<file path="src/rtl/demux32_4way_buffered.sv">
// 1-to-4 buffered demultiplexer: steers a valid/ready word stream into four per-channel FIFOs.
// Optional macro DEMUX_BCAST_EN adds in_bcast, which writes a word into all four FIFOs at once.
module demux32_4way_buffered #(
    parameter int WIDTH = 32,
    parameter int DEPTH = 2
) (
    input  logic                                clk,
    input  logic                                reset,
    input  logic                                in_valid,
    output logic                                in_ready,
    input  logic [WIDTH-1:0]                    in_data,
    input  logic [1:0]                          in_select,
`ifdef DEMUX_BCAST_EN
    input  logic                                in_bcast,
`endif
    output logic [3:0]                          out_valid,
    input  logic [3:0]                          out_ready,
    output logic [WIDTH-1:0]                    out_data_a,
    output logic [WIDTH-1:0]                    out_data_b,
    output logic [WIDTH-1:0]                    out_data_c,
    output logic [WIDTH-1:0]                    out_data_d,
    output logic [4*($clog2(DEPTH)+1)-1:0]      occupancy
);
    localparam int PW = $clog2(DEPTH);
    localparam int CW = PW + 1;

    logic [WIDTH-1:0] mem    [4][DEPTH];
    logic [PW-1:0]    rd_ptr [4];
    logic [PW-1:0]    wr_ptr [4];
    logic [CW-1:0]    count  [4];
    logic [3:0]       full;
    logic [3:0]       push;
    logic [3:0]       pop;

    // in_ready depends only on registered counts, so a pop never frees a slot in the same cycle
    always_comb begin
        full      = '0;
        out_valid = '0;
        occupancy = '0;
        for (int unsigned i = 0; i < 4; i++) begin
            full[i]                = (count[i] == CW'(DEPTH));
            out_valid[i]           = (count[i] != '0);
            occupancy[i*CW +: CW]  = count[i];
        end
        pop = out_valid & out_ready;
`ifdef DEMUX_BCAST_EN
        in_ready = in_bcast ? ~|full : ~full[in_select];
`else
        in_ready = ~full[in_select];
`endif
        push = '0;
        if (in_valid && in_ready) begin
`ifdef DEMUX_BCAST_EN
            if (in_bcast) push = '1;
            else          push[in_select] = 1'b1;
`else
            push[in_select] = 1'b1;
`endif
        end
    end

    always_ff @(posedge clk or negedge reset) begin
        if (!reset) begin
            for (int unsigned i = 0; i < 4; i++) begin
                rd_ptr[i] <= '0;
                wr_ptr[i] <= '0;
                count[i]  <= '0;
                for (int unsigned j = 0; j < DEPTH; j++) mem[i][j] <= '0;
            end
        end else begin
            for (int unsigned i = 0; i < 4; i++) begin
                if (push[i]) begin
                    mem[i][wr_ptr[i]] <= in_data;
                    wr_ptr[i]         <= wr_ptr[i] + PW'(1);
                end
                if (pop[i]) rd_ptr[i] <= rd_ptr[i] + PW'(1);
                if (push[i] && !pop[i])      count[i] <= count[i] + CW'(1);
                else if (!push[i] && pop[i]) count[i] <= count[i] - CW'(1);
            end
        end
    end

    // Head words show the slot at rd_ptr even when empty (stale content)
    assign out_data_a = mem[0][rd_ptr[0]];
    assign out_data_b = mem[1][rd_ptr[1]];
    assign out_data_c = mem[2][rd_ptr[2]];
    assign out_data_d = mem[3][rd_ptr[3]];
endmodule
</file>
<file path="config.mk">
export PLATFORM = ihp-sg13g2
export DESIGN_NAME = demux32_4way_buffered
export DESIGN_NICKNAME = d
export VERILOG_FILES = /design/src/rtl/demux32_4way_buffered.sv
export SDC_FILE = /design/constraint.sdc
export NUM_CORES = 1
export LEC_CHECK = 0
export BUFFER_PORTS_ARGS = -buffer_cell sg13g2_buf_2
export CORE_MARGIN = 25
export CORE_UTILIZATION = 45
export DETAILED_ROUTE_END_ITERATION = 10
export PLACE_DENSITY_LB_ADDON = 0.2
export SETUP_SLACK_MARGIN = 0.3
export SLEW_MARGIN = 10
export SYNTH_ARGS = -nofsm -noshare
export SYNTH_HDL_FRONTEND = slang
export SYNTH_SLANG_ARGS = --single-unit
</file>
<file path="constraint.sdc">
create_clock -name clk -period 1.77 [get_ports clk]
set_clock_uncertainty 0.1 [all_clocks]
set_input_delay 0.2655 -clock clk [delete_from_list [all_inputs] [get_ports clk]]
set_output_delay 0.2655 -clock clk [all_outputs]
set_load 0.05 [all_outputs]
</file>
==> summary.txt, run 1 <==
Setup path
  • Bufs and invs on worst path: 3
  • Worst path slowest cell: dfrbpq_2
  • Setup crit start kind: register
  • Worst-path fanout max: 7
  • Worst setup EP type: output port
  • WP data required: 1.40 ns
  • CP delay by family, top: buffers and inverters
  • R2r setup slk: 0.41 ns
  • Worst Setup EP: out_data_b[5]
  • Worst R2R End: mem[175]$_DFFE_PN0P_
  • Path depth of the worst reg2reg path: 6
  • Setup CP Type: register to output port
  • CP Depth: 4
  • Worst path max stage delay: 0.24 ns
  • Worst Setup SP: rd_ptr[2]$_DFFE_PN0P_
  • Critical Path AT: 1.06 ns
  • R2R Path Start: occupancy[3]$_DFFE_PN0P_
  • Critical Path, Cell by Cell: buf_8, buf_1, mux2_1, buf_2

Synthesis
  • Proportion of synthesized area in mux cells: 31.7%
  • Main combinational cell family by area after synthesis: multiplexers
  • Post-synthesis cell type count: 29
  • Mapped Cells: 822
  • Syn_area_per_cell: 27.1 sq um
  • Ranking of synthesized cells by area: dfrbpq_1, mux2_1, buf_8
  • Ys flop type: dfrbpq_1
  • Mapped Nets: 863
  • XOR/XNOR Fraction of Synth Area: 0.521%
  • Synth area leader: dfrbpq_1
  • Synth Cell Area: 0.0223 sq mm
  • Area share of the largest cell type after synthesis: 59.8%
  • Synth warn: 1
  • Register area share after synthesis: 59.8%
  • Post-synthesis simple-gate area fraction: 1.91%
  • #FFs+latches synth: 272
  • Compound-Gate Fraction of Synth Area: 0.856%

Layout
  • Antenna Cells: 0
  • Area grow syn2layout: 20.9%
  • Share of cells above drive strength 1: 29.5%
  • Design area: 0.0269 sq mm
  • Nets: 1,135

Detailed routing
  • First-pass DRT Iterations: 4
  • Final WL: 42,500 um
  • Starting DRC count in detailed routing: 243
  • Post-DRT Antenna Nets: 0
  • Routed length per placed instance: 38.7 um
  • DR vias: 6,909
  • DRC violations left: 0
  • Via/cell ratio: 6.29

STA
  • Post-Route Setup TNS: 0 ns
  • Slew Limit Fails: 0
  • Max-fanout violation count: 0
  • RSZ-0062 raised after global routing: true
  • Final setup fails: 0
  • F_max: 700 MHz
  • Worst slew margin: 89.4%
  • Period utilization: 80.7%
  • Final hold vios: 0
  • Min Clock Period, post-route: 1.43 ns
  • Worst slew pin tran: 0.266 ns

Hold path
  • Class of the worst hold path: input port to register
  • WHS Path Cells: 2

Die
  • CORE AREA: 0.0486 sq mm
  • Site Rows: 58
  • Die Y-Extent: 272 um
  • Die X-Extent: 272 um
  • Top Ports: 182
  • Tap cell count: 0
  • Initial Utilization: 45.8%
  • Die area: 0.0742 sq mm

Pwr
  • Peak supply drop: 0.0240 V
  • Clock power frac: 17.9%
  • Int Pwr: 21.3 mW
  • Sw Ratio: 29.4%
  • Comb pwr share: 37.7%
  • Pwr/cell area: 1120 mW/mm^2
  • Reg power frac: 44.4%
  • LEAKAGE: 1600 nW
  • Psw: 8.91 mW
  • Total Power: 30.3 mW

Outcome
  • Status: finished clean

CTS
  • Htree depth: 3
  • # clock sinks: 272
  • CTS root buffer: buf_8
  • CTS tree: done
  • Number of CTS-inserted buffers: 43
  • Clock-pin slew on the worst setup and hold paths: 0.03 ns
  • Max clock buf depth: 3
  • Clk Latency, worst-skew pair: 0.30 ns

GRT
  • GRT overflow: 0
  • Largest net degree at the start of global routing: 9
  • First-pass GRT wire length: 63,200 um
  • Total GRT Usage: 7.52%
  • Vias in the first global route: 7,992
  • Initial antenna violation count: 0

Placed design
  • Placement-stage cell area: 0.0239 sq mm
  • Port Buffer Count: 181
  • Detail Placement HPWL: 32,200 um
  • Placer congestion estimate: 0.552

Flow run
  • MaxCap Viol Count: 0
## cell families after synthesis
group | Yosys count
mux | 388
flops | 272
buf+inv | 91
simple gates | 44
compound gates | 19
xor+xnor | 8
## cells in the mapped netlist, types with 2 or more instances
cell type and count:
nor2b_1 2, mux2_2 3, a21o_1 5, mux2_1 384, xor2_1 4, buf_8 25, dfrbpq_1 272, xnor2_1 4
o21ai_1 9, nor2b_2 2, nand2b_1 2, nand2_1 6, or2_1 4, nand3_1 2, buf_1 52, a21oi_1 5
nor3_2 4, and2_1 7, nor2_1 8, nand3b_1 3, inv_1 5, buf_2 2, buf_4 6
## sequential cells by signal, indices dropped and copies added, names as in the netlist
name,flops
rd_ptr,4
occupancy,8
wr_ptr,4
mem,256
## cell type report
type | instances | area [sq um]
fillers | 2400 | 21700
flip-flops and latches | 272 | 13300
multi-input cells | 459 | 7820
repair buffers | 313 | 3720
clock buffers | 49 | 2030
inverters | 5 | 27.2
## per-stage QoR
step	setup slack [ns]	util, %	cells	hold WS [ns]
final	0.342	55.4	1098	0.0417
after global routing	0.252	55.4	1098	0.0147
after CTS	0.280	54.7	1093	0.00494
after detailed placement	0.214	49.3	1033	0.178
after global placement	0.248	49.3	1033	0.179
after floorplan	0.472	-	822	0.163
## power groups by stage
stage          Sequential [mW]  Clock (mW)  Combinational (mW)
6_report                  13.4        5.43                11.4
5_1_grt                   13.7        5.70                12.1
4_1_cts                   13.5        5.48                11.1
3_5_place_dp              13.5           0                10.3
3_3_place_gp              13.5           0                10.3
2_1_floorplan             13.1           0                7.54
## layout by cell type, fill, tap and decap left out, types with 4 or more instances in the layout
cell type / synthesis / layout
buf_1: 52 / 66
nand2_1: 6 / 6
inv_1: 5 / 5
buf_2: 2 / 148
nor2b_2: 2 / 4
o21ai_1: 9 / 9
or2_1: 4 / 4
nor3_2: 4 / 4
xnor2_1: 4 / 4
buf_4: 6 / 53
a21o_1: 5 / 5
buf_8: 25 / 53
mux2_2: 3 / 13
nor2_1: 8 / 8
dfrbpq_2: 0 / 5
and2_1: 7 / 7
xor2_1: 4 / 4
mux2_1: 384 / 374
buf_16: 1 / 42
dfrbpq_1: 272 / 267
a21oi_1: 5 / 5
## worst min path at each step
| stage | startpoint | slack, ns | to |
|---|---|---|---|
| 6_report | out_ready[0] | 0.04 | occupancy[1]$_DFFE_PN0P_ |
| 5_1_grt | out_ready[0] | 0.01 | occupancy[1]$_DFFE_PN0P_ |
| 4_1_cts | out_ready[0] | 0.005 | occupancy[1]$_DFFE_PN0P_ |
| 3_5_place_dp | wr_ptr[3]$_DFFE_PN0P_ | 0.18 | wr_ptr[3]$_DFFE_PN0P_ |
| 3_3_place_gp | wr_ptr[3]$_DFFE_PN0P_ | 0.18 | wr_ptr[3]$_DFFE_PN0P_ |
| 2_1_floorplan | wr_ptr[3]$_DFFE_PN0P_ | 0.16 | wr_ptr[3]$_DFFE_PN0P_ |
## routing by layer
metal   track usage [%]  routed length (um)  vias to the layer above  share of wire [%]
Metal1                -                   -                     3661                  -
Metal2             17.6               22300                     3219                 52
Metal3             12.9               20100                       29                 47
Metal4                0                 111                        0               0.26
Metal5                0                   0                        -                  0
## repair_timing
action / CTS / global route
setup endpoints to repair: 112 / 116
hold buffers: 0 / 0
resized for setup: 94 / 43
setup buffers: 11 / 5
No activity file was read; power rests on OpenSTA's default activity.
==> run 2, diff against run 1 <==
- clock period: 1.77 -> 1.29 ns (I/O delays scaled with it)
==> summary.txt, run 2 (same netlist as run 1, synthesis figures left out) <==
Pwr
  • Clock power frac: 16.0%
  • Pwr/cell area: 1460 mW/mm^2
  • Psw: 13.2 mW
  • Peak supply drop: 0.0127 V
  • LEAKAGE: 1460 nW
  • Sw Ratio: 28.1%
  • Total Power: 46.8 mW
  • Comb pwr share: 44.6%
  • Reg power frac: 39.4%
  • Int Pwr: 33.7 mW

CTS
  • Htree depth: 3
  • CTS root buffer: buf_8
  • Clock-pin slew on the worst setup and hold paths: 0.03 ns
  • Clk Latency, worst-skew pair: 0.30 ns
  • # clock sinks: 272
  • CTS tree: done
  • Number of CTS-inserted buffers: 43
  • Max clock buf depth: 3

Setup path
  • Setup CP Type: register to output port
  • Path depth of the worst reg2reg path: 8
  • CP Depth: 3
  • Worst-path fanout max: 8
  • Setup crit start kind: register
  • Worst path max stage delay: 0.22 ns
  • Worst setup EP type: output port
  • Bufs and invs on worst path: 2
  • Critical Path, Cell by Cell: buf_4, mux2_2, buf_2
  • Worst path slowest cell: dfrbpq_2
  • Critical Path AT: 1.03 ns
  • WP data required: 1.00 ns
  • CP delay by family, top: buffers and inverters

Layout
  • Area grow syn2layout: 44.2%
  • Final core utilization: 66.1%
  • Max FFs per register: 256
  • Most frequent cells in the layout: mux2_1, dfrbpq_1, buf_8, mux2_2, buf_16
  • Share of cells above drive strength 1: 43.0%
  • Design area: 0.0321 sq mm
  • Largest Register: mem
  • Commonest non-fill, non-tap cell in the layout: mux2_1
  • Antenna Cells: 0
  • Nets: 1,250

Detailed routing
  • DR vias: 7,479
  • Routed length per placed instance: 37.9 um
  • Via/cell ratio: 6.17
  • Post-DRT Antenna Nets: 0
  • First-pass DRT Iterations: 4
  • DRC violations left: 0
  • Final WL: 46,000 um
  • Starting DRC count in detailed routing: 246

Placed design
  • Port Buffer Count: 181
  • Detail Placement HPWL: 33,100 um
  • Placer congestion estimate: 0.561
  • Placement-stage cell area: 0.0251 sq mm

Die
  • Top Ports: 182
  • Die X-Extent: 272 um
  • Die area: 0.0742 sq mm
  • Die Y-Extent: 272 um
  • CORE AREA: 0.0486 sq mm
  • Tap cell count: 0
  • Site Rows: 58
  • Initial Utilization: 45.8%

STA
  • Final hold vios: 0
  • Post-Route Setup TNS: -0.322 ns
  • Final WS setup: -0.0292 ns
  • F_max: 758 MHz
  • Worst slew margin: 90.9%
  • Hold Slack: 0.0427 ns
  • RSZ-0062 raised after global routing: true
  • Min Clock Period, post-route: 1.32 ns
  • Slew Limit Fails: 0
  • Worst slew pin tran: 0.228 ns
  • Final setup fails: 39
  • Max-fanout violation count: 0
  • Period utilization: 102%

GRT
  • Total GRT Usage: 7.94%
  • GRT overflow: 0
  • First-pass GRT wire length: 66,600 um
  • Initial antenna violation count: 0
  • Largest net degree at the start of global routing: 9
  • Vias in the first global route: 8,433

Hold path
  • WHS Path Cells: 3
  • Class of the worst hold path: input port to register

Outcome
  • Status: finished, violations left
  • Failing checks: negative setup slack

Flow run
  • MaxCap Viol Count: 0
-- run 2: layout make-up --
class | instances | area [sq um]
clock buffers | 49 | 2030
repair buffers | 428 | 8670
fillers | 1955 | 16500
flip-flops and latches | 272 | 13300
multi-input cells | 459 | 8050
inverters | 5 | 32.7
-- run 2: path summary, 6_finish.rpt --
check	from	end	slack, ns
max	rd_ptr[2]$_DFFE_PN0P_	out_data_b[21]	-0.03
min	in_select[0]	occupancy[6]$_DFFE_PN0P_	0.04
max reg2reg	occupancy[1]$_DFFE_PN0P_	mem[203]$_DFFE_PN0P_	0.05
min reg2reg	wr_ptr[3]$_DFFE_PN0P_	wr_ptr[3]$_DFFE_PN0P_	0.19
max in group asynchronous	reset	mem[97]$_DFFE_PN0P_	0.62
min in group asynchronous	reset	mem[134]$_DFFE_PN0P_	0.15
-- run 2: metal layers --
| layer | vias to the layer above | wire (um) | GRT usage [%] | share of wire [%] |
|---|---|---|---|---|
| Metal1 | 3891 | - | - | - |
| Metal2 | 3538 | 24200 | 18.7 | 53 |
| Metal3 | 50 | 21400 | 13.6 | 47 |
| Metal4 | 0 | 349 | 0 | 0.76 |
| Metal5 | - | 0 | 0 | 0 |
-- run 2: metrics by stage --
stage	setup WS (ns)	cells
6_report	-0.0292	1213
3_3_place_gp	-0.0108	1063
4_1_cts	-0.0748	1175
3_5_place_dp	-0.0487	1063
5_1_grt	-0.106	1213
2_1_floorplan	0.0900	822
-- run 2: worst min-delay path: stages --
cell     delay (ns)
buf_2          0.08
nand4_1        0.05
nand3_1        0.08
-- run 2: power groups by stage --
stage               Combinational (mW)  Clock [mW]  Sequential [mW]
finish                            20.9        7.49             18.4
global route                      21.9        7.85             18.8
CTS                               20.4        7.56             18.4
detailed placement                15.2           0             18.5
global placement                  15.1           0             18.4
floorplan                         11.2           0             18.0
-- run 2: what timing repair did --
action / 4_1_cts / 5_1_grt
setup buffers: 59 / 38
pin swaps: 11 / 12
gates resized for setup: 359 / 107
hold buffers: 4 / 0
hold endpoints to repair: 7 / 0
endpoints found under the setup margin: 387 / 398
==> run 3, diff against run 2 <==
- TNS_END_PERCENT: default -> 20
- clock period: 1.29 -> 1.3 ns (I/O delays scaled with it)
==> summary.txt, run 3 (same netlist as run 1, synthesis figures left out) <==
Die
  • Top Ports: 182
  • Die area: 0.0742 sq mm
  • Die Y-Extent: 272 um
  • Die X-Extent: 272 um
  • Initial Utilization: 45.8%
  • CORE AREA: 0.0486 sq mm
  • Tap cell count: 0
  • Site Rows: 58

Setup path
  • Worst path max stage delay: 0.20 ns
  • Setup CP Type: register to output port
  • R2r setup slk: 0.11 ns
  • Critical Path AT: 1.00 ns
  • Critical Path, Cell by Cell: buf_8, buf_16, mux2_2, buf_8
  • Worst path slowest cell: dfrbpq_2
  • Crit-path most repeated cell: buf_8
  • Bufs and invs on worst path: 3
  • WP data required: 1.00 ns
  • CP delay by family, top: buffers and inverters
  • Worst setup EP type: output port
  • Setup crit start kind: register
  • Worst-path fanout max: 7
  • R2R Path Start: occupancy[0]$_DFFE_PN0P_
  • Worst Setup SP: rd_ptr[0]$_DFFE_PN0P_

Pwr
  • LEAKAGE: 1520 nW
  • Pwr/cell area: 1500 mW/mm^2
  • Peak supply drop: 0.0218 V

STA
  • Min Clock Period, post-route: 1.29 ns
  • Slew Limit Fails: 0
  • Worst slew margin: 90.7%
  • Final hold vios: 0
  • Worst slew pin tran: 0.234 ns
  • Final setup fails: 0
  • Max-fanout violation count: 0
  • Period utilization: 99.6%
  • F_max: 772 MHz
  • Post-Route Setup TNS: 0 ns
  • Hold Slack: 0.0425 ns
  • RSZ-0062 raised after global routing: true

Detailed routing
  • First-pass DRT Iterations: 4
  • DR WL Metal3: 20,900 um
  • DRC violations left: 0
  • Highest metal used: Metal5
  • DR vias: 7,122
  • Post-DRT Antenna Nets: 0
  • Wl on Metal2: 22,200 um
  • Starting DRC count in detailed routing: 286
  • Via/cell ratio: 6.25
  • DR WL Metal4: 103 um
  • Final WL: 43,200 um
  • Routed length per placed instance: 37.9 um

CTS
  • CTS root buffer: buf_8
  • Htree depth: 3
  • Clock-pin slew on the worst setup and hold paths: 0.02 ns
  • Clk Latency, worst-skew pair: 0.30 ns
  • Number of CTS-inserted buffers: 43
  • CTS tree: done
  • Max clock buf depth: 3
  • # clock sinks: 272

Placed design
  • Port Buffer Count: 181
  • Placement-stage cell area: 0.0248 sq mm
  • Detail Placement HPWL: 31,900 um
  • Post-Place Cells: 1,054
  • Placer congestion estimate: 0.549

Layout
  • Nets: 1,176
  • Antenna Cells: 0
  • Largest Register: mem
  • Max FFs per register: 256
  • Area grow syn2layout: 35.0%
  • Commonest non-fill, non-tap cell in the layout: mux2_1
  • Non-filler cells, final: 1,139
  • Design area: 0.0301 sq mm
  • Most frequent cells in the layout: mux2_1, dfrbpq_1, buf_8, buf_16, buf_2
  • Share of cells above drive strength 1: 35.6%

Hold path
  • Worst hold start: in_data[18]
  • Class of the worst hold path: input port to register

GRT
  • GRT overflow: 0
  • Largest net degree at the start of global routing: 9
  • Total GRT Usage: 7.66%
  • Initial antenna violation count: 0
  • Vias in the first global route: 8,144
  • First-pass GRT wire length: 64,100 um

Flow run
  • MaxCap Viol Count: 0

Outcome
  • Status: finished clean
==> run 3: per-stage QoR <==
stage	worst slack, ns	util, %	power [mW]
floorplan	0.0983	-	28.1
global placement	-0.00464	51.0	32.7
detailed placement	-0.0294	51.0	32.8
CTS	-0.0391	60.7	44.7
global route	-0.0755	61.8	46.8
finish	0.00505	61.8	45.1
==> run 3: worst reg2reg max path: stages (launching register included) <==
cell      delay [ns]
dfrbpq_2        0.23
nor2b_2         0.06
nor3_2          0.15
and2_2          0.18
buf_16          0.10
buf_8           0.08
mux2_1          0.16
==> run 3: final timing paths <==
path	to	depth (start not counted)
setup / recovery	out_data_d[30]	4
hold / removal	mem[50]$_DFFE_PN0P_	2
setup reg to reg	mem[198]$_DFFE_PN0P_	6
hold reg to reg	wr_ptr[3]$_DFFE_PN0P_	1
max in group asynchronous	mem[93]$_DFFE_PN0P_	4
min in group asynchronous	mem[146]$_DFFE_PN0P_	2
==> run 3: layout make-up <==
type / instances / area [sq um]
multi-input cells: 459 / 7890
repair buffers: 354 / 6770
inverters: 5 / 27.2
fillers: 2130 / 18600
flip-flops and latches: 272 / 13300
clock buffers: 49 / 2030
==> run 3: metal layers <==
| metal | vias up | GRT usage [%] |
|---|---|---|
| Metal1 | 3750 | - |
| Metal2 | 3331 | 17.3 |
| Metal3 | 35 | 13.6 |
| Metal4 | 6 | 0 |
| Metal5 | - | 0 |
==> run 3: what timing repair did <==
item / CTS / global route
cloned: 0 / 0
hold buffers: 4 / 0
setup buffers: 10 / 22
pin swaps: 11 / 9
endpoints found under the hold margin: 6 / 0
setup endpoints to repair: 377 / 397
resized for setup: 327 / 55
==> run 3: power by group <==
part	switching (mW)	internal, mW
Sequential	1.38	16.9
Clock	2.48	4.96
Combinational	8.93	10.5
